$ cat src/rtl/acc_dispatch_ctrl_pkg.sv
// Shared types for the accelerator dispatch controller: FSM state encoding,
// the NOP opcode and the opcode-to-channel mapping.
package acc_ctrl_pkg;

  typedef enum logic [1:0] {
    ST_IDLE = 2'd0,
    ST_RD   = 2'd1,
    ST_WR   = 2'd2,
    ST_DONE = 2'd3
  } state_t;

  localparam int OP_NOP = 0;

  // Opcodes 1..NUM_ACC select channels 0..NUM_ACC-1.
  function automatic int unsigned op_to_idx(input int unsigned op);
    return op - 1;
  endfunction

endpackage

$ cat src/rtl/acc_dispatch_ctrl_if.sv
// Instruction handshake into the dispatch controller.
// valid/ready: a transfer happens on a rising clk edge where instr_valid and
// instr_ready are both 1; instruction is only meaningful while instr_valid is 1.
interface acc_dispatch_ctrl_if #(
  parameter int INSTR_W = 32
);
  logic               instr_valid;
  logic               instr_ready;
  logic [INSTR_W-1:0] instruction;

  modport master (output instr_valid, output instruction, input  instr_ready);
  modport slave  (input  instr_valid, input  instruction, output instr_ready);
endinterface

$ cat src/rtl/acc_dispatch_ctrl_watchdog.sv
// Job watchdog: counts cycles while run is high, cleared by clear (which wins),
// and flags expired once the count reaches TIMEOUT_CYCLES-1.
module acc_watchdog #(
  parameter int TIMEOUT_CYCLES = 1024
) (
  input  logic clk,
  input  logic reset,
  input  logic clear,
  input  logic run,
  output logic expired
);
  localparam int WD_W = (TIMEOUT_CYCLES > 1) ? $clog2(TIMEOUT_CYCLES) : 1;

  logic [WD_W-1:0] cnt_q, cnt_d;

  always_comb begin
    cnt_d = cnt_q;
    if (clear) begin
      cnt_d = '0;
    end else if (run) begin
      cnt_d = cnt_q + WD_W'(1);
    end
  end

  always_ff @(posedge clk) begin
    if (!reset) begin
      cnt_q <= '0;
    end else begin
      cnt_q <= cnt_d;
    end
  end

  assign expired = run && (cnt_q == WD_W'(TIMEOUT_CYCLES - 1));
endmodule

$ cat src/rtl/acc_dispatch_ctrl.sv
// Accelerator dispatch controller: accepts opcodes, enables one channel and
// sequences it through read/write phases. Optional watchdog: ACC_TIMEOUT_EN.
module acc_dispatch_ctrl
  import acc_ctrl_pkg::*;
#(
  parameter int NUM_ACC        = 3,
  parameter int INSTR_W        = 32,
  parameter int OPCODE_W       = 2,
  parameter int CNT_W          = 16,
  parameter int TIMEOUT_CYCLES = 1024
) (
  input  logic                              clk,
  input  logic                              reset,
  acc_dispatch_ctrl_if.slave                instr_if,
  input  logic [NUM_ACC-1:0]                read_done,
  input  logic [NUM_ACC-1:0]                write_done,
  output logic [NUM_ACC-1:0]                acc_enable,
  output logic [$clog2(NUM_ACC+1)-1:0]      busy_idx,
  output logic                              acc_done,
  output logic                              acc_error,
  output logic [CNT_W-1:0]                  job_count,
  output state_t                            dbg_state
);
  localparam int BUSY_W = $clog2(NUM_ACC + 1);
  localparam int IDX_W  = (NUM_ACC > 1) ? $clog2(NUM_ACC) : 1;

  state_t              state_q, state_d;
  logic [IDX_W-1:0]    idx_q, idx_d;
  logic [BUSY_W-1:0]   busy_q, busy_d;
  logic [NUM_ACC-1:0]  en_q, en_d;
  logic                err_q, err_d;
  logic [CNT_W-1:0]    cnt_q, cnt_d;

  logic [OPCODE_W-1:0] op;
  logic                accept;
  logic                rd_seen, wr_seen;
  logic                wd_clear, wd_run, wd_expired;
  logic                unused_instr_bits;

  assign op                 = instr_if.instruction[OPCODE_W-1:0];
  assign unused_instr_bits  = ^instr_if.instruction;
  assign instr_if.instr_ready = (state_q == ST_IDLE) && reset;
  assign accept             = instr_if.instr_valid && instr_if.instr_ready;
  assign rd_seen            = read_done[idx_q];
  assign wr_seen            = write_done[idx_q];
  assign wd_run             = (state_q == ST_RD) || (state_q == ST_WR);

  always_comb begin
    state_d  = state_q;
    idx_d    = idx_q;
    busy_d   = busy_q;
    en_d     = en_q;
    err_d    = 1'b0;
    cnt_d    = cnt_q;
    wd_clear = 1'b0;
    case (state_q)
      ST_IDLE: begin
        wd_clear = 1'b1;
        if (accept && (int'(op) != OP_NOP)) begin
          if (int'(op) > NUM_ACC) begin
            err_d = 1'b1;
          end else begin
            idx_d   = IDX_W'(op_to_idx(int'(op)));
            busy_d  = BUSY_W'(op);
            en_d    = NUM_ACC'(1) << idx_d;
            state_d = ST_RD;
          end
        end
      end
      ST_RD: begin
        // A done level always beats a simultaneous watchdog expiry.
        if (rd_seen && wr_seen) begin
          state_d = ST_DONE;
          en_d    = '0;
          busy_d  = '0;
        end else if (rd_seen) begin
          state_d  = ST_WR;
          wd_clear = 1'b1;
        end else if (wr_seen || wd_expired) begin
          state_d = ST_IDLE;
          en_d    = '0;
          busy_d  = '0;
          err_d   = 1'b1;
        end
      end
      ST_WR: begin
        if (wr_seen) begin
          state_d = ST_DONE;
          en_d    = '0;
          busy_d  = '0;
        end else if (wd_expired) begin
          state_d = ST_IDLE;
          en_d    = '0;
          busy_d  = '0;
          err_d   = 1'b1;
        end
      end
      ST_DONE: begin
        wd_clear = 1'b1;
        cnt_d    = cnt_q + CNT_W'(1);
        state_d  = ST_IDLE;
      end
      default: begin
        state_d = ST_IDLE;
        en_d    = '0;
        busy_d  = '0;
      end
    endcase
  end

  always_ff @(posedge clk) begin
    if (!reset) begin
      state_q <= ST_IDLE;
      idx_q   <= '0;
      busy_q  <= '0;
      en_q    <= '0;
      err_q   <= 1'b0;
      cnt_q   <= '0;
    end else begin
      state_q <= state_d;
      idx_q   <= idx_d;
      busy_q  <= busy_d;
      en_q    <= en_d;
      err_q   <= err_d;
      cnt_q   <= cnt_d;
    end
  end

`ifdef ACC_TIMEOUT_EN
  acc_watchdog #(
    .TIMEOUT_CYCLES(TIMEOUT_CYCLES)
  ) u_watchdog (
    .clk     (clk),
    .reset   (reset),
    .clear   (wd_clear),
    .run     (wd_run),
    .expired (wd_expired)
  );
`else
  logic unused_wd;
  assign unused_wd  = wd_clear ^ wd_run;
  assign wd_expired = 1'b0;
`endif

  assign acc_enable = en_q;
  assign busy_idx   = busy_q;
  assign acc_done   = (state_q == ST_DONE);
  assign acc_error  = err_q;
  assign job_count  = cnt_q;
  assign dbg_state  = state_q;
endmodule

$ cat src/flat_wrapper.sv
// flat-port wrapper written by rule: the top's interface ports become plain ports
module acc_dispatch_ctrl_flat import acc_ctrl_pkg::*;
#(
  parameter int NUM_ACC        = 3,
  parameter int INSTR_W        = 32,
  parameter int OPCODE_W       = 2,
  parameter int CNT_W          = 16,
  parameter int TIMEOUT_CYCLES = 1024
)
  (clk, reset, read_done, write_done, acc_enable, busy_idx, acc_done, acc_error, job_count, dbg_state, instr_if_instr_valid, instr_if_instruction, instr_if_instr_ready);
  acc_dispatch_ctrl_if #(.INSTR_W(INSTR_W)) instr_if_i ();
  input  logic clk;
  input  logic reset;
  input  logic [NUM_ACC-1:0] read_done;
  input  logic [NUM_ACC-1:0] write_done;
  output logic [NUM_ACC-1:0] acc_enable;
  output logic [$clog2(NUM_ACC+1)-1:0] busy_idx;
  output logic acc_done;
  output logic acc_error;
  output logic [CNT_W-1:0] job_count;
  output state_t dbg_state;
  input wire logic [$bits(instr_if_i.instr_valid)-1:0] instr_if_instr_valid;
  input wire logic [$bits(instr_if_i.instruction)-1:0] instr_if_instruction;
  output wire logic [$bits(instr_if_i.instr_ready)-1:0] instr_if_instr_ready;
  assign instr_if_i.instr_valid = instr_if_instr_valid;
  assign instr_if_i.instruction = instr_if_instruction;
  assign instr_if_instr_ready = instr_if_i.instr_ready;
  acc_dispatch_ctrl #(.NUM_ACC(NUM_ACC), .INSTR_W(INSTR_W), .OPCODE_W(OPCODE_W), .CNT_W(CNT_W), .TIMEOUT_CYCLES(TIMEOUT_CYCLES)) u_core (.clk(clk), .reset(reset), .instr_if(instr_if_i), .read_done(read_done), .write_done(write_done), .acc_enable(acc_enable), .busy_idx(busy_idx), .acc_done(acc_done), .acc_error(acc_error), .job_count(job_count), .dbg_state(dbg_state));
endmodule
$ cat config.mk
export PLATFORM = ihp-sg13g2
export DESIGN_NAME = acc_dispatch_ctrl_flat
export DESIGN_NICKNAME = d
export VERILOG_FILES = /design/src/rtl/acc_dispatch_ctrl_pkg.sv /design/src/rtl/acc_dispatch_ctrl_if.sv /design/src/rtl/acc_dispatch_ctrl_watchdog.sv /design/src/rtl/acc_dispatch_ctrl.sv /design/src/flat_wrapper.sv
export SDC_FILE = /design/constraint.sdc
export NUM_CORES = 1
export LEC_CHECK = 0
export CORE_MARGIN = 18
export CORE_UTILIZATION = 44
export CTS_BUF_LIST = sg13g2_buf_2 sg13g2_buf_4 sg13g2_buf_8
export DETAILED_ROUTE_END_ITERATION = 8
export DONT_BUFFER_PORTS = 1
export SYNTH_ARGS = -nofsm -noshare
export SYNTH_HDL_FRONTEND = slang
export SYNTH_SLANG_ARGS = --single-unit
$ cat constraint.sdc
create_clock -name clk -period 1.6 [get_ports clk]
set_clock_uncertainty 0.2 [all_clocks]
set_input_delay 0.16 -clock clk [delete_from_list [all_inputs] [get_ports clk]]
set_output_delay 0.16 -clock clk [all_outputs]
set_load 0.05 [all_outputs]
$ cat ihp-sg13g2_excerpts/config.mk
# Some lines of ihp-sg13g2/config.mk
# The design's config.mk overrides what is set with ?=.
export DONT_USE_CELLS += \
sg13g2_lgcp_1 \
sg13g2_sighold \
sg13g2_slgcp_1 \
sg13g2_dfrbp_2
export IO_PLACER_V ?= Metal2
export IO_PLACER_H ?= Metal3
export CORE_MARGIN ?= 17.5
export PLACE_DENSITY ?= 0.65
export MIN_ROUTING_LAYER    ?= Metal2
export MAX_ROUTING_LAYER    ?= Metal5
$ cat ihp-sg13g2_excerpts/tech.lef
# Some lines of ihp-sg13g2/lef/sg13g2_tech.lef
LAYER Metal2
  TYPE ROUTING ;
  DIRECTION VERTICAL ;
  PITCH 0.48 ;
  WIDTH 0.20 ;
END Metal2
LAYER Metal3
  TYPE ROUTING ;
  DIRECTION HORIZONTAL ;
  PITCH 0.42 ;
  WIDTH 0.20 ;
END Metal3
LAYER Metal4
  TYPE ROUTING ;
  DIRECTION VERTICAL ;
  PITCH 0.48 ;
  WIDTH 0.20 ;
END Metal4
LAYER Metal5
  TYPE ROUTING ;
  DIRECTION HORIZONTAL ;
  PITCH 0.42 ;
  WIDTH 0.20 ;
END Metal5
# Some lines of ihp-sg13g2/lef/sg13g2_stdcell.lef
SITE CoreSite
  CLASS CORE ;
  SIZE 0.48 BY 3.78 ;
END CoreSite
$ cat ihp-sg13g2_excerpts/setRC.tcl
# Some lines of ihp-sg13g2/setRC.tcl
# kohm/um and pF/um, for estimates until the routed wires are extracted.
set_layer_rc -layer Metal2 -resistance 2.53519E-03 -capacitance 1.69121E-04
set_layer_rc -layer Metal3 -resistance 1.54329E-03 -capacitance 1.82832E-04
set_layer_rc -layer Metal4 -resistance 6.31424E-04 -capacitance 1.66454E-04
set_layer_rc -layer Metal5 -resistance 6.84051E-04 -capacitance 8.57431E-05
set_wire_rc -signal -resistance 2.07259E-03 -capacitance 1.73072E-04
set_wire_rc -clock -resistance 2.48603E-03 -capacitance 1.44812E-04
$ cat ihp-sg13g2_excerpts/cells.lib
/* An excerpt, not the whole library; the values are those that the flow read. Cells: for some kinds
   of gate, the type with the most instances after synthesis (run 1). It also covers part of the
   worst setup path after synthesis (run 1). Some of that path's arcs have their delay table, in
   full. Further tables are examples, with their first few index points only. Everything else is
   left out. */
/* ihp-sg13g2/lib/sg13g2_stdcell_typ_1p20V_25C.lib */
library (sg13g2_stdcell_typ_1p20V_25C) {
  delay_model : table_lookup;
  capacitive_load_unit (1,pf);
  leakage_power_unit : "1pW";
  time_unit : "1ns";
  voltage_unit : "1V";
  nom_temperature : 25;
  nom_voltage : 1.2;
  operating_conditions (sg13g2_stdcell_typ_1p20V_25C) {
    process : 1;
    temperature : 25;
    voltage : 1.2;
  }
  power_lut_template (POWER_7x7ds1) {
    variable_1 : input_transition_time;
    variable_2 : total_output_net_capacitance;
  }
  lu_table_template (TIMING_DELAY_7x7ds1) {
    variable_1 : input_net_transition;
    variable_2 : total_output_net_capacitance;
  }
  power_lut_template (passive_POWER_7x1ds1) {
    variable_1 : input_transition_time;
  }
  cell (sg13g2_and2_1) {
    area : 9.072;
    cell_leakage_power : 137.61;
    pin (X) {
      direction : "output";
      function : "(A*B)";
      timing () {
        related_pin : "B";
        timing_sense : positive_unate;
        timing_type : combinational;
        cell_fall (TIMING_DELAY_7x7ds1) {
          index_1 ("0.0186, 0.0966, 0.174, 0.3294, 0.6408, 1.263, 2.5074");
          index_2 ("0.001, 0.0234, 0.039, 0.0648, 0.108, 0.18, 0.3");
          values ( \
            "0.0614448, 0.117965, 0.153018, 0.210706, 0.306659, 0.466508, 0.732921", \
            "0.0973659, 0.155017, 0.190214, 0.247848, 0.344, 0.503835, 0.770086", \
            "0.120862, 0.179861, 0.215178, 0.272913, 0.36892, 0.528953, 0.795142", \
            "0.154212, 0.216689, 0.252002, 0.309939, 0.406068, 0.566132, 0.832455", \
            "0.199945, 0.269128, 0.304506, 0.362277, 0.458214, 0.618285, 0.88465", \
            "0.256306, 0.336777, 0.373573, 0.431159, 0.526749, 0.68673, 0.952606", \
            "0.325908, 0.424188, 0.463893, 0.524454, 0.62005, 0.77953, 1.04597" \
          );
        }
      }
      internal_power () {
        related_pin : "B";
        rise_power (POWER_7x7ds1) {
          index_1 ("0.0186, 0.0966, 0.174");
          index_2 ("0.001, 0.0234");
          values ( \
            "0.00794628, 0.00835555", \
            "0.00769558, 0.00806195", \
            "0.00764991, 0.00795531" \
          );
        }
      }
    }
    pin (A) {
      direction : "input";
      capacitance : 0.00254256;
      rise_capacitance : 0.00254437;
      fall_capacitance : 0.00254074;
    }
    pin (B) {
      direction : "input";
      capacitance : 0.00253612;
      rise_capacitance : 0.0025895;
      fall_capacitance : 0.00248274;
    }
  }
  cell (sg13g2_dfrbpq_1) {
    area : 48.9888;
    cell_leakage_power : 510.516;
    pin (Q) {
      direction : "output";
      function : "IQ";
      timing () {
        related_pin : "CLK";
        timing_sense : non_unate;
        timing_type : rising_edge;
        cell_rise (TIMING_DELAY_7x7ds1) {
          index_1 ("0.0186, 0.0966, 0.174, 0.3294, 0.6408, 1.263, 2.5074");
          index_2 ("0.001, 0.0234, 0.039, 0.0648, 0.108, 0.18, 0.3");
          values ( \
            "0.156312, 0.221556, 0.264872, 0.336742, 0.456284, 0.655461, 0.98727", \
            "0.193883, 0.259702, 0.303134, 0.374646, 0.494267, 0.693571, 1.02603", \
            "0.219552, 0.28525, 0.328671, 0.400172, 0.519756, 0.718981, 1.05283", \
            "0.258003, 0.323679, 0.367198, 0.438686, 0.558207, 0.75734, 1.0894", \
            "0.313349, 0.378983, 0.422406, 0.494019, 0.613563, 0.812697, 1.14462", \
            "0.389671, 0.455303, 0.498808, 0.570266, 0.689911, 0.889149, 1.22102", \
            "0.492522, 0.55849, 0.601935, 0.673454, 0.793027, 0.992345, 1.32417" \
          );
        }
      }
    }
    pin (CLK) {
      direction : "input";
      capacitance : 0.00276968;
      rise_capacitance : 0.00296935;
      fall_capacitance : 0.00253673;
      internal_power () {
        rise_power (passive_POWER_7x1ds1) {
          index_1 ("0.0186, 0.0966");
          values ( \
            "0.0110468, 0.0106605" \
          );
        }
      }
    }
    pin (D) {
      direction : "input";
      capacitance : 0.00141962;
      rise_capacitance : 0.00140953;
      fall_capacitance : 0.00142972;
    }
    pin (RESET_B) {
      direction : "input";
      capacitance : 0.00508666;
      rise_capacitance : 0.00509659;
      fall_capacitance : 0.00507838;
    }
    ff (IQ,IQN) {
      clear : "RESET_B'";
      clocked_on : "CLK";
      next_state : "D";
    }
  }
  cell (sg13g2_nand2_1) {
    area : 7.2576;
    cell_leakage_power : 81.2456;
    pin (Y) {
      direction : "output";
      function : "!(A*B)";
    }
    pin (A) {
      direction : "input";
      capacitance : 0.00288593;
      rise_capacitance : 0.00292764;
      fall_capacitance : 0.00284422;
    }
    pin (B) {
      direction : "input";
      capacitance : 0.00297812;
      rise_capacitance : 0.00309603;
      fall_capacitance : 0.0028602;
    }
  }
  cell (sg13g2_nand4_1) {
    area : 10.8864;
    pin (Y) {
      direction : "output";
      function : "!(A*B*C*D)";
      timing () {
        related_pin : "C";
        timing_sense : negative_unate;
        timing_type : combinational;
        cell_fall (TIMING_DELAY_7x7ds1) {
          index_1 ("0.0186, 0.0966, 0.174, 0.3294, 0.6408, 1.263, 2.5074");
          index_2 ("0.001, 0.0234, 0.039, 0.0648, 0.108, 0.18, 0.3");
          values ( \
            "0.0791897, 0.257114, 0.379621, 0.581898, 0.920276, 1.48483, 2.42468", \
            "0.10484, 0.287102, 0.410026, 0.612881, 0.951772, 1.51633, 2.45636", \
            "0.122763, 0.31317, 0.436788, 0.639716, 0.978718, 1.5433, 2.48382", \
            "0.149237, 0.359991, 0.487556, 0.692292, 1.03187, 1.59691, 2.53813", \
            "0.184844, 0.43981, 0.57861, 0.793643, 1.13878, 1.70466, 2.64554", \
            "0.231357, 0.56474, 0.728882, 0.968928, 1.3381, 1.91894, 2.86522", \
            "0.305536, 0.750595, 0.96008, 1.24848, 1.67121, 2.30329, 3.28792" \
          );
        }
      }
    }
    pin (A) {
      direction : "input";
      capacitance : 0.00287103;
      rise_capacitance : 0.00290247;
      fall_capacitance : 0.00283958;
    }
    pin (B) {
      direction : "input";
      capacitance : 0.00301034;
      rise_capacitance : 0.00310698;
      fall_capacitance : 0.00291369;
    }
    pin (C) {
      direction : "input";
      capacitance : 0.00302907;
      rise_capacitance : 0.00313842;
      fall_capacitance : 0.00291972;
    }
    pin (D) {
      direction : "input";
      capacitance : 0.00299934;
      rise_capacitance : 0.00312127;
      fall_capacitance : 0.00287742;
    }
  }
}
* Yosys cells after proc, flatten, opt, wreduce, memory -nomap -nowiden
Index checks and enable logic that the tools add are counted.
** Storage, ports and cells
- Flip-flop bits (word level) :: 26
- Input port bits :: 41
- Output and inout port bits :: 26
- Word-level logic and storage cells :: 51
** Cells by class
- $add $sub $neg :: 2
- $lt $le $gt $ge :: 1
- Eq/ne operators :: 7
- Shifts and indexed selects :: 1
- Mux-type cells :: 21
- Bitwise logic cells :: 2
- Reduce and logical (&&, ||, !) cells :: 11
** Operators by type and width (count)
- two-way mux 2 bit :: 9
- adder 16 x 1 -> 16 bit, second input constant :: 1
- two-way mux 3 bit :: 4
- case mux 3 bit (3 select lines) :: 1
- case mux 2 bit (4 select lines) :: 1
- case mux 2 bit (3 select lines) :: 1
- AND reduction 3 bit :: 2
- binary-select mux 1 bit (select 2 bit) :: 2
- equality test 2 bit, second input constant :: 2
- logical AND 1 bit :: 4
- != test 4 x 2 -> 1 bit, second input constant :: 1
- OR reduction 4 bit :: 1
- less-than comparator 2 x 3 -> 1 bit, second input constant :: 1
- two-way mux 1 bit :: 3
- != test 3 bit, second input constant :: 1
- nonzero test 3 bit :: 1
- left shift 1 x 2 -> 3 bit, first input constant :: 1
- equality test 2 x 1 -> 1 bit, second input constant :: 1
- zero test 2 bit :: 1
- != test 2 x 1 -> 1 bit, second input constant :: 1
- != test 2 bit, second input constant :: 1
- inverter 1 bit :: 2
- AND reduction 2 bit :: 1
- nonzero test 2 bit :: 1
- subtractor 2 x 1 -> 2 bit, second input constant :: 1

* Depth between registers and ports, before layout
Gate-level depths: netlist (run 1).
- Depth in word-level cells :: 6
- Mapped depth :: 5
- Gate-level depth less buffers :: 5

* Worst setup path before layout (run 1)
Ideal clock, no wire load.
- Kind :: flip-flop to flip-flop
- Start point :: reg u_core.state_q[1], in the netlist u_core.dbg_state[1]
- End point :: reg u_core.cnt_q[11], in the netlist u_core.job_count[11]
- Setup time :: 117 ps
- Arrival time :: 1252 ps
- Required time :: 1283 ps
- Slack :: 31 ps
- Stages on the path, launching flop included :: 6
- Buffers on the path :: 0
- Period minus slack after synthesis :: 1569 ps
- Path through :: dfrbpq_1 > nand4_1 > nor3_2 > nand4_1 > xnor2_1 > and2_1
** Between the ends
- Longest elaborated chain between the ends :: 1
** Ends and longest elaborated chain
- start: declaration :: RTL line acc_dispatch_ctrl.sv:27 : state_t state_q, state_d;
- start signal: assignment :: RTL line acc_dispatch_ctrl.sv:120 : state_q <= state_d;
- equality test 2 bit :: RTL line acc_dispatch_ctrl.sv:56 : case (state_q)
- end signal: assignment :: RTL line acc_dispatch_ctrl.sv:125 : cnt_q <= cnt_d;
- end: declaration :: RTL line acc_dispatch_ctrl.sv:32 : logic [CNT_W-1:0] cnt_q, cnt_d;
No other way between the ends.
A chain may end at the register's enable or synchronous reset.

* Final worst setup path (run 1)
- Start point :: reg u_core.state_q[0], in the netlist u_core.dbg_state[0]
- End point :: reg u_core.idx_q[0]
** Between the ends
- Longest elaborated chain between the ends :: 5
** Ends and longest elaborated chain
- zero test 2 bit (*) :: RTL line acc_dispatch_ctrl.sv:42, acc_dispatch_ctrl.sv:56
- logical AND 1 bit :: RTL line acc_dispatch_ctrl.sv:42 : assign instr_if.instr_ready = (state_q == ST_IDLE) && reset;
- logical AND 1 bit :: RTL line acc_dispatch_ctrl.sv:43 : assign accept = instr_if.instr_valid && instr_if.instr_ready;
- logical AND 1 bit :: RTL line acc_dispatch_ctrl.sv:59 : if (accept && (int'(op) != OP_NOP)) begin
- AND reduction 2 bit (no source line) (*)
- end signal: assignment :: RTL line acc_dispatch_ctrl.sv:121 : idx_q <= idx_d;
- end: declaration :: RTL line acc_dispatch_ctrl.sv:28 : logic [IDX_W-1:0] idx_q, idx_d;
Every way passes the cells marked *; elsewhere a longest branch is shown, timed or not.

* The excerpt's cells in the synthesized netlist (run 1)
** Cells by type
- dfrbpq_1 :: count 26, area of all instances 1273.7 um2
- nand2_1 :: count 14, area of all instances 101.6 um2
- and2_1 :: count 13, area of all instances 117.9 um2
- nand4_1 :: count 5, area of all instances 54.4 um2
- types not in the excerpt (20) :: count 74, area of all instances 792.8 um2
- total :: count 132, area of all instances 2340.5 um2

* Slew, load and delay along the worst setup path after synthesis (run 1)
Ideal clock, no wire load.
** Launch
- Kind :: flip-flop to flip-flop
- Clock arrival at the launching flip-flop :: 0.0000 ns
** Arcs
- dfrbpq_1 :: arc CLK -> Q, transitions rise -> rise, slew at the input 0.0000 ns, fanout 9, load 0.0714 pF, arc delay 0.3459 ns
- nand4_1 :: arc A -> Y, transitions rise -> fall, slew at the input 0.2954 ns, fanout 5, load 0.0227 pF, arc delay 0.3428 ns
- nor3_2 :: arc B -> Y, transitions fall -> rise, slew at the input 0.3085 ns, fanout 5, load 0.0168 pF, arc delay 0.2053 ns
- nand4_1 :: arc C -> Y, transitions rise -> fall, slew at the input 0.1697 ns, fanout 1, load 0.0051 pF, arc delay 0.1562 ns
- xnor2_1 :: arc B -> Y, transitions fall -> fall, slew at the input 0.1317 ns, fanout 1, load 0.0025 pF, arc delay 0.1196 ns
- and2_1 :: arc B -> X, transitions fall -> fall, slew at the input 0.0605 ns, fanout 1, load 0.0014 pF, arc delay 0.0818 ns
** End of the path
- Arrival time :: 1.2517 ns
- Required time :: 1.2829 ns
- Slack :: 0.0312 ns

==> qor.txt, run 1 <==
post-DP HPWL: 3200 um
max-fanout violation count: 0
max-slew violations: 0
CP Data Required Time: 1.48 ns
final hold viol count: 0
number of clock sinks seen by CTS: 26
final setup fails: 0
Post-route DRC: 0
pwr dens: 445 mW/mm2
H-tree depth: 2
clock power share: 20.2%
drt via density: 5.39
I/O Pins: 67
area leader, netlist: dfrbpq_1
first-pass GRT wire length: 6850 um
GRT overflow: 0
Tap Cells: 0
Net Switching: 0.229 mW
clock root buffer: buf_4
CP cell instances: nand2b_1 -> nor2_2 -> nand2_1 -> a221oi_1 -> dlygate4sd3_1
Initial Util: 45.0%
Clock Latency Late Sink: 0.20 ns
total number of vias: 1035
Metal2 WL: 2600 um
cts bufs inserted: 5
Worst-Margin Slew: 0.286 ns
Seq pwr share: 72.2%
Die W: 109 um
yosys warns: 1
die area: 0.0119 mm2
core area: 0.00521 mm2
kind of end point of the critical path: flop
Critical path buffers and inverters: 1
status: finished, final reports clean
Avg Cell Area, Syn: 17.7 um2
largest stage delay on the critical path: 0.41 ns
Gate power share: 7.6%
Layout area overhead: 23.3%
Nets: 233
per-cell routed wire length: 22.5 um
Antenna Cells: 0
I/O Buffers: 0
Fmax achieved: 665 MHz
Seq/Total Area, Yosys: 54.4%
site row count: 19
Die H: 109 um
WL Metal4: 58 um
drt pass-1 iters: 4
share of the synthesized area in the top cell type: 54.4%
CP arrival: 1.38 ns
Critical Path Fanout Max: 7
Worst VDD drop: 2.09 mV
WS Path Type: reg -> reg
Post-Route WL: 4320 um
setup TNS: 0 ns
CTS tree: built
RePlAce Congestion: 0.486
clock tree buffer depth: 2
Synth Instances: 132
Metal3 routed WL: 1660 um
Finished Core Util: 55.5%
share of cells above drive strength 1: 4.69%
maxcap violations: 0
clk slew on worst S/H paths: 0.05 ns
Synth Cell Area: 0.00234 mm2
Worst Hold Class: in -> reg
FF+latch count, synth: 26
initial antenna violation count: 0
GRT Total Usage: 5.25%
crit-path leading delay family: buffers and inverters
CP max stage cell: dlygate4sd3_1
Final Critical Period: 1.50 ns
total internal power: 1.05 mW
post-route ant nets: 0
Synth area leaders: dfrbpq_1 (54%), xnor2_1 (5.6%), and2_1 (5.0%)
unrepaired setup endpoints after global routing: no
Critical Path Source Type: flop
final worst-path cycle share: 93.9%
pin count of the biggest net entering global routing: 19
sw frac: 17.9%
vias in the first global route: 1021
slew margin rel.: 88.6%
initial detailed-routing violation count: 32
leakage: 155 nW
Synth cell types: 24
## area by class of cell
cell class | instances | area (um2)
flip-flops and latches | 26 | 1270
tie cells | 26 | 189
multi-input cells | 97 | 1020
clock inverters | 2 | 10.9
clock buffers | 5 | 72.6
repair buffers | 30 | 292
inverters | 6 | 32.7
fillers | 301 | 2320
## metrics by stage
stage / instance area, um2 / total power [mW] / hold slack [ns] / worst slack, ns / std cells
after global placement: 2640 / 1.02 / 0.0501 / 0.158 / 173
after CTS: 2850 / 1.29 / 0.00775 / 0.000170 / 188
after floorplan: 2520 / 1.00 / 0.0437 / 0.0312 / 157
after global routing: 2890 / 1.33 / 0.0182 / 0.00941 / 192
final: 2890 / 1.28 / 0.00645 / 0.0972 / 192
after detailed placement: 2640 / 1.02 / 0.0515 / 0.149 / 173
## metal layers
layer	up-vias	GRT usage (%)	part of all wire, %
Metal1	560	-	-
Metal2	462	14.9	60
Metal3	13	7.16	38
Metal4	0	0	1.3
Metal5	-	0	0
## Yosys cell counts, drive strengths merged
cell,instances
dfrbpq,26
nor2b,5
o21ai,11
nand2b,3
and2,13
tiehi,1
nor2,9
xnor2,9
a22oi,3
and4,2
inv,6
nor3,2
xor2,7
or2,2
nand4,5
mux2,3
nand3,4
a221oi,1
nand2,14
buf,2
nor4,2
and3,2
## cells by family (layout without fill, tap and decap cells)
logic type                after synthesis  after routing  synth area share [%]
AOI/OAI and AO/OA                      15             15                  6.27
and+or+nand+nor                        63             63                  24.7
xor gates and xnor gates               16             16                  9.92
other                                   1             26                 0.310
muxes                                   3              3                  2.33
buffers and inverters                   8             43                  2.02
DFF                                    26             26                  54.4
## registers in the layout, indices dropped and copies added, names as in the netlist
name / count
u_core.dbg_state: 2
u_core.busy_idx: 2
u_core.idx_q: 2
u_core.job_count: 16
u_core.acc_enable: 3
u_core.acc_error: 1
## worst min-delay path, cell delays in order
cell and delay, ns:
nand2b_1 0.05, nor2_2 0.07, o21ai_1 0.05, o21ai_1 0.04
## worst paths after layout
kind                            slack, ns                          endpoint                              from  cells past startpoint
worst min-delay path                0.006  u_core.dbg_state[0]$_SDFFE_PN0P_              instr_if_instr_valid                      4
worst max register to register        0.1      u_core.idx_q[0]$_SDFFE_PN0P_  u_core.dbg_state[0]$_SDFFE_PN0P_                      5
worst max-delay path                  0.1      u_core.idx_q[0]$_SDFFE_PN0P_  u_core.dbg_state[0]$_SDFFE_PN0P_                      5
worst min register to register       0.16  u_core.job_count[6]$_SDFFE_PN0P_  u_core.job_count[6]$_SDFFE_PN0P_                      2
## cell usage in the layout (no fill, tap or decap)
| master | n |
|---|---|
| and2_1 | 13 |
| nor2_2 | 1 |
| a221oi_1 | 1 |
| or2_1 | 2 |
| nor3_1 | 1 |
| nor3_2 | 1 |
| xor2_1 | 7 |
| and3_1 | 2 |
| a22oi_1 | 3 |
| buf_2 | 1 |
| nor2b_1 | 5 |
| o21ai_1 | 11 |
| inv_1 | 8 |
| mux2_1 | 3 |
| nor2_1 | 8 |
| nand2b_1 | 3 |
| nor4_1 | 1 |
| xnor2_1 | 9 |
| nand2_1 | 14 |
| and4_1 | 2 |
| nor4_2 | 1 |
| dlygate4sd3_1 | 8 |
| buf_1 | 21 |
| nand4_1 | 5 |
| nand3_1 | 4 |
| tiehi | 26 |
| buf_4 | 5 |
| dfrbpq_1 | 26 |
## power by group through the flow
stage | clock network (mW) | logic [mW] | registers, mW
2_1_floorplan | 0 | 0.0570 | 0.947
3_3_place_gp | 0 | 0.0763 | 0.940
3_5_place_dp | 0 | 0.0779 | 0.941
4_1_cts | 0.270 | 0.0941 | 0.928
5_1_grt | 0.297 | 0.108 | 0.928
6_report | 0.259 | 0.0975 | 0.928
## repair_timing
action | 4_1_cts | 5_1_grt
hold buffers | 8 | 0
setup buffers | 0 | 1
hold endpoints to repair | 26 | 0
gates resized for setup | 0 | 1
endpoints found under the setup margin | 0 | 2
No activity file was read; power rests on OpenSTA's default activity.
==> run 2, diff against run 1 <==
- GPL_TIMING_DRIVEN: unset -> 0
==> qor.txt, run 2 (synthesis results as in run 1) <==
per-cell routed wire length: 23.7 um (+5.2%)
maxcap violations: 0 (unchanged)
Layout area overhead: 17.6%
clock root buffer: buf_4
Final Critical Period: 1.48 ns (-0.0268 ns)
Die W: 109 um (unchanged)
Clock Latency Late Sink: 0.19 ns (about the same)
Net Switching: 0.227 mW (-1.3%)
I/O Buffers: 0 (unchanged)
Tap Cells: 0 (unchanged)
WS Path Type: reg -> reg
initial antenna violation count: 0 (unchanged)
Finished Core Util: 52.9% (-2.6 points)
Critical Path Fanout Max: 5 (-2)
Seq pwr share: 73.7% (+1.5 points)
vias in the first global route: 964 (-5.6%)
GRT overflow: 0 (unchanged)
Gate power share: 6.3% (-1.3 points)
max-slew violations: 0 (unchanged)
core area: 0.00521 mm2 (unchanged)
Initial Util: 45.0% (unchanged)
die area: 0.0119 mm2 (unchanged)
post-route ant nets: 0 (unchanged)
sw frac: 17.7% (-0.14 points)
unrepaired setup endpoints after global routing: no
kind of end point of the critical path: flop
cts bufs inserted: 5 (unchanged)
CTS tree: built
status: finished, final reports clean
Final Power: 1.28 mW (-0.50%)
Hold Slack: 0.0296 ns (+0.0231 ns)
leakage: 164 nW (+5.5%)
max-fanout violation count: 0 (unchanged)
post-DP HPWL: 3140 um (-2.0%)
RePlAce Congestion: 0.485 (-0.10%)
GRT Total Usage: 5.01% (-0.24 points)
Critical Path Source Type: flop
final setup fails: 0 (unchanged)
final worst-path cycle share: 92.2% (-1.7 points)
first-pass GRT wire length: 6470 um (-5.5%)
share of cells above drive strength 1: 9.14% (+4.5 points)
CP Data Required Time: 1.48 ns (about the same)
Largest register FFs: 16 (unchanged)
Worst VDD drop: 4.35 mV (+110%)
total number of vias: 973 (-6.0%)
commonest non-fill, non-tap cell in the layout: tiehi
initial detailed-routing violation count: 27 (-16%)
H-tree depth: 2 (unchanged)
site row count: 19 (unchanged)
Die H: 109 um (unchanged)
Worst Hold Class: in -> reg
final hold viol count: 0 (unchanged)
number of clock sinks seen by CTS: 26 (unchanged)
Worst-Margin Slew: 0.464 ns (+0.178 ns)
Fmax achieved: 678 MHz (+1.8%)
drt pass-1 iters: 4 (unchanged)
clock power share: 20.0% (-0.2 points)
commonest non-fill, non-tap cells in the layout: tiehi (26), dfrbpq_1 (19), nand2_1 (14)
Antenna Cells: 0 (unchanged)
clk slew on worst S/H paths: 0.05 ns (about the same)
clock tree buffer depth: 2 (unchanged)
pin count of the biggest net entering global routing: 10 (-9)
Post-route DRC: 0 (unchanged)
slew margin rel.: 81.5% (-7.1 points)
Nets: 216 (-7.3%)
CP arrival: 1.36 ns (-0.02 ns)
total internal power: 1.05 mW (-0.34%)
Post-Route WL: 4140 um (-4.1%)
drt via density: 5.56 (+3.1%)
pwr dens: 464 mW/mm2 (+4.4%)
I/O Pins: 67 (unchanged)
-- run 2: cell count changes in the layout (fill, tap and decap cells not counted), sizes merged --
cell and delta:
dlygate4sd3 -3, buf -14
-- run 2: stage by stage --
step	worst slack [ns]	area [um2]	TNS (ns)	instances
global route	0.000348	2750	0	175
global placement	-0.163	2520	-0.728	157
finish	0.124	2750	0	175
detailed placement	-0.165	2540	-0.828	159
floorplan	0.0312	2520	0	157
CTS	0.0274	2740	0	175
-- run 2: final cells by class --
type	count	area, um2
sequential	26	1290
multi-input combinational	97	1010
tie	26	189
buffer	2	14.5
clock inverter	2	10.9
fill	299	2450
timing repair buffer	11	134
inverter	6	32.7
clock buffer	5	72.6
-- run 2: critical path, stage by stage, from the launching register on --
cell and delay [ns]:
dfrbpq_1 0.35, nand4_1 0.14, buf_2 0.13, nor3_2 0.16, nand4_1 0.17, xnor2_1 0.13, and2_1 0.09
-- run 2: path summary, 6_finish.rpt --
kind | start | endpoint | slack [ns] | cells past startpoint
worst min-delay path | reset | u_core.dbg_state[0]$_SDFFE_PN0P_ | 0.03 | 4
worst max register to register | u_core.job_count[5]$_SDFFE_PN0P_ | u_core.job_count[11]$_SDFFE_PN0P_ | 0.12 | 6
worst max-delay path | u_core.job_count[5]$_SDFFE_PN0P_ | u_core.job_count[11]$_SDFFE_PN0P_ | 0.12 | 6
worst min register to register | u_core.idx_q[1]$_SDFFE_PN0P_ | u_core.idx_q[1]$_SDFFE_PN0P_ | 0.16 | 2
-- run 2: power by group through the flow --
stage	logic, mW	registers, mW	clock network (mW)
2_1_floorplan	0.0570	0.947	0
3_3_place_gp	0.0659	0.952	0
3_5_place_dp	0.0693	0.953	0
4_1_cts	0.0796	0.940	0.267
5_1_grt	0.0894	0.942	0.294
6_report	0.0804	0.942	0.256
-- run 2: layer usage --
metal,track usage (%),routed length [um],vias up
Metal1,-,-,527
Metal2,14.3,2420,427
Metal3,6.74,1620,19
Metal4,0,106,0
Metal5,0,0,-
-- run 2: repair_timing --
| item | CTS | global route |
|---|---|---|
| endpoints found under the hold margin | 16 | 0 |
| setup buffers | 4 | 0 |
| resized for setup | 0 | 7 |
| pin swaps | 2 | 0 |
| endpoints found under the setup margin | 8 | 8 |
| hold buffers | 5 | 0 |
==> run 3, diff against run 2 <==
- CELL_PAD_IN_SITES_DETAIL_PLACEMENT: unset -> 2
- CELL_PAD_IN_SITES_GLOBAL_PLACEMENT: unset -> 2
- CORE_UTILIZATION: 44 -> 39
- PLACE_DENSITY: unset -> 0.86
==> qor.txt, run 3 (synthesis results as in run 1) <==
cts bufs inserted: 5 (unchanged)
GR Util Metal4: 0% (unchanged)
commonest non-fill, non-tap cells in the layout: tiehi (26), dfrbpq_1 (18), nand2_1 (14)
max-slew violations: 0 (unchanged)
pin count of the biggest net entering global routing: 10 (unchanged)
DP Area: 0.00254 mm2 (unchanged)
Nets: 217 (+0.46%)
H-tree depth: 2 (unchanged)
Final Power: 1.29 mW (+0.70%)
I/O Buffers: 0 (unchanged)
total internal power: 1.05 mW (about the same)
Gate power share: 6.4% (about the same)
commonest non-fill, non-tap cell in the layout: tiehi
Die W: 113 um (+4.2%)
Initial Util: 40.3% (-4.7 points)
Worst-Margin Slew: 0.451 ns (-0.0130 ns)
RePlAce Congestion: 0.521 (+7.5%)
clock root buffer: buf_4
I/O Pins: 67 (unchanged)
busiest grt layer: Metal2
core area: 0.00581 mm2 (+12%)
clock tree buffer depth: 2 (unchanged)
Largest register FFs: 16 (unchanged)
clk slew on worst S/H paths: 0.05 ns (about the same)
Hold Slack: 0.0466 ns (+0.0171 ns)
Post-route DRC: 0 (unchanged)
slew margin rel.: 82.0% (+0.52 points)
number of clock sinks seen by CTS: 26 (unchanged)
Post-Route WL: 4850 um (+17%)
Critical Path Fanout Max: 7 (+2)
Layout area overhead: 18.4%
status: finished, final reports clean
setup TNS: 0 ns (unchanged)
GRT Total Usage: 5.46% (+0.46 points)
Final Critical Period: 1.50 ns (+0.0242 ns)
CP Data Required Time: 1.48 ns (about the same)
drt via density: 5.55 (-0.16%)
leakage: 199 nW (+22%)
Antenna Cells: 0 (unchanged)
setup ws final: 0.0999 ns (-0.0242 ns)
share of cells above drive strength 1: 10.8% (+1.7 points)
R2R setup slack: 0.1 ns (-0.02 ns)
initial detailed-routing violation count: 31 (+15%)
Seq pwr share: 73.2% (-0.5 points)
GRT Metal2 Usage: 15.7% (+1.3 points)
die area: 0.0129 mm2 (+8.5%)
Layout Cells excl Fill: 176 (+0.57%)
clock power share: 20.3% (+0.3 points)
Critical Path Source Type: flop
pre-CTS setup slack: -0.270 ns (-0.106 ns)
Metal3 Use GR: 7.22% (+0.48 points)
sw frac: 18.3% (+0.53 points)
Worst VDD drop: 5.07 mV (+16%)
Net Switching: 0.235 mW (+3.7%)
final worst-path cycle share: 93.8% (+1.5 points)
first-pass GRT wire length: 7440 um (+15%)
total number of vias: 977 (+0.41%)
final setup fails: 0 (unchanged)
drt pass-1 iters: 4 (unchanged)
final hold viol count: 0 (unchanged)
Worst Hold Class: in -> reg
post-DP HPWL: 3760 um (+20%)
post-route cell area: 0.00277 mm2 (+0.66%)
per-cell routed wire length: 27.5 um (+16%)
Placed Instances: 159 (unchanged)
Clock Latency Late Sink: 0.19 ns (about the same)
maxcap violations: 0 (unchanged)
WS Path Type: reg -> reg
Die H: 113 um (+4.2%)
vias in the first global route: 1042 (+8.1%)
site row count: 20 (+1)
GRT overflow: 0 (unchanged)
kind of end point of the critical path: flop
Finished Core Util: 47.7% (-5.2 points)
pwr dens: 464 mW/mm2 (about the same)
CTS tree: built
Tap Cells: 0 (unchanged)
Fmax achieved: 667 MHz (-1.6%)
max-fanout violation count: 0 (unchanged)
initial antenna violation count: 0 (unchanged)
post-route ant nets: 0 (unchanged)
CP arrival: 1.38 ns (+0.02 ns)
## run 3: critical path: stages, from the launching register on
cell and delay, ns:
dfrbpq_2 0.30, nand4_1 0.14, buf_2 0.12, buf_4 0.09
nor4_2 0.22, nand2_1 0.11, xnor2_1 0.09, and2_1 0.11
## run 3: worst paths after layout
| path | start | cells after the start | end |
|---|---|---|---|
| max reg2reg | u_core.dbg_state[1]$_SDFFE_PN0P_ | 7 | u_core.job_count[14]$_SDFFE_PN0P_ |
| min reg2reg | u_core.idx_q[1]$_SDFFE_PN0P_ | 2 | u_core.idx_q[1]$_SDFFE_PN0P_ |
| min | reset | 4 | u_core.dbg_state[0]$_SDFFE_PN0P_ |
| max | u_core.dbg_state[1]$_SDFFE_PN0P_ | 7 | u_core.job_count[14]$_SDFFE_PN0P_ |
## run 3: cell type report
cell class / instances / area, um2
plain buffers: 2 / 14.5
clock buffers: 5 / 72.6
fillers: 362 / 3040
clock inverters: 2 / 10.9
repair buffers: 12 / 151
flip-flops and latches: 26 / 1290
inverters: 6 / 32.7
tie cells: 26 / 189
multi-input cells: 97 / 1010
## run 3: power by group through the flow
stage               combinational (mW)  sequential [mW]  clock (mW)
finish                          0.0829            0.942       0.262
global route                    0.0941            0.943       0.297
CTS                             0.0815            0.942       0.271
detailed placement              0.0710            0.954           0
global placement                0.0667            0.952           0
floorplan                       0.0570            0.947           0
## run 3: per-layer routing
metal,vias up,wire (um)
Metal1,531,-
Metal2,444,2970
Metal3,2,1880
Metal4,0,3
Metal5,-,0
## run 3: timing repair
action | CTS | global route
hold buffers | 5 | 0
pin swaps | 2 | 2
cloned | 0 | 0
setup buffers | 4 | 1
endpoints found under the hold margin | 16 | 0
endpoints found under the setup margin | 9 | 5
resized for setup | 3 | 5
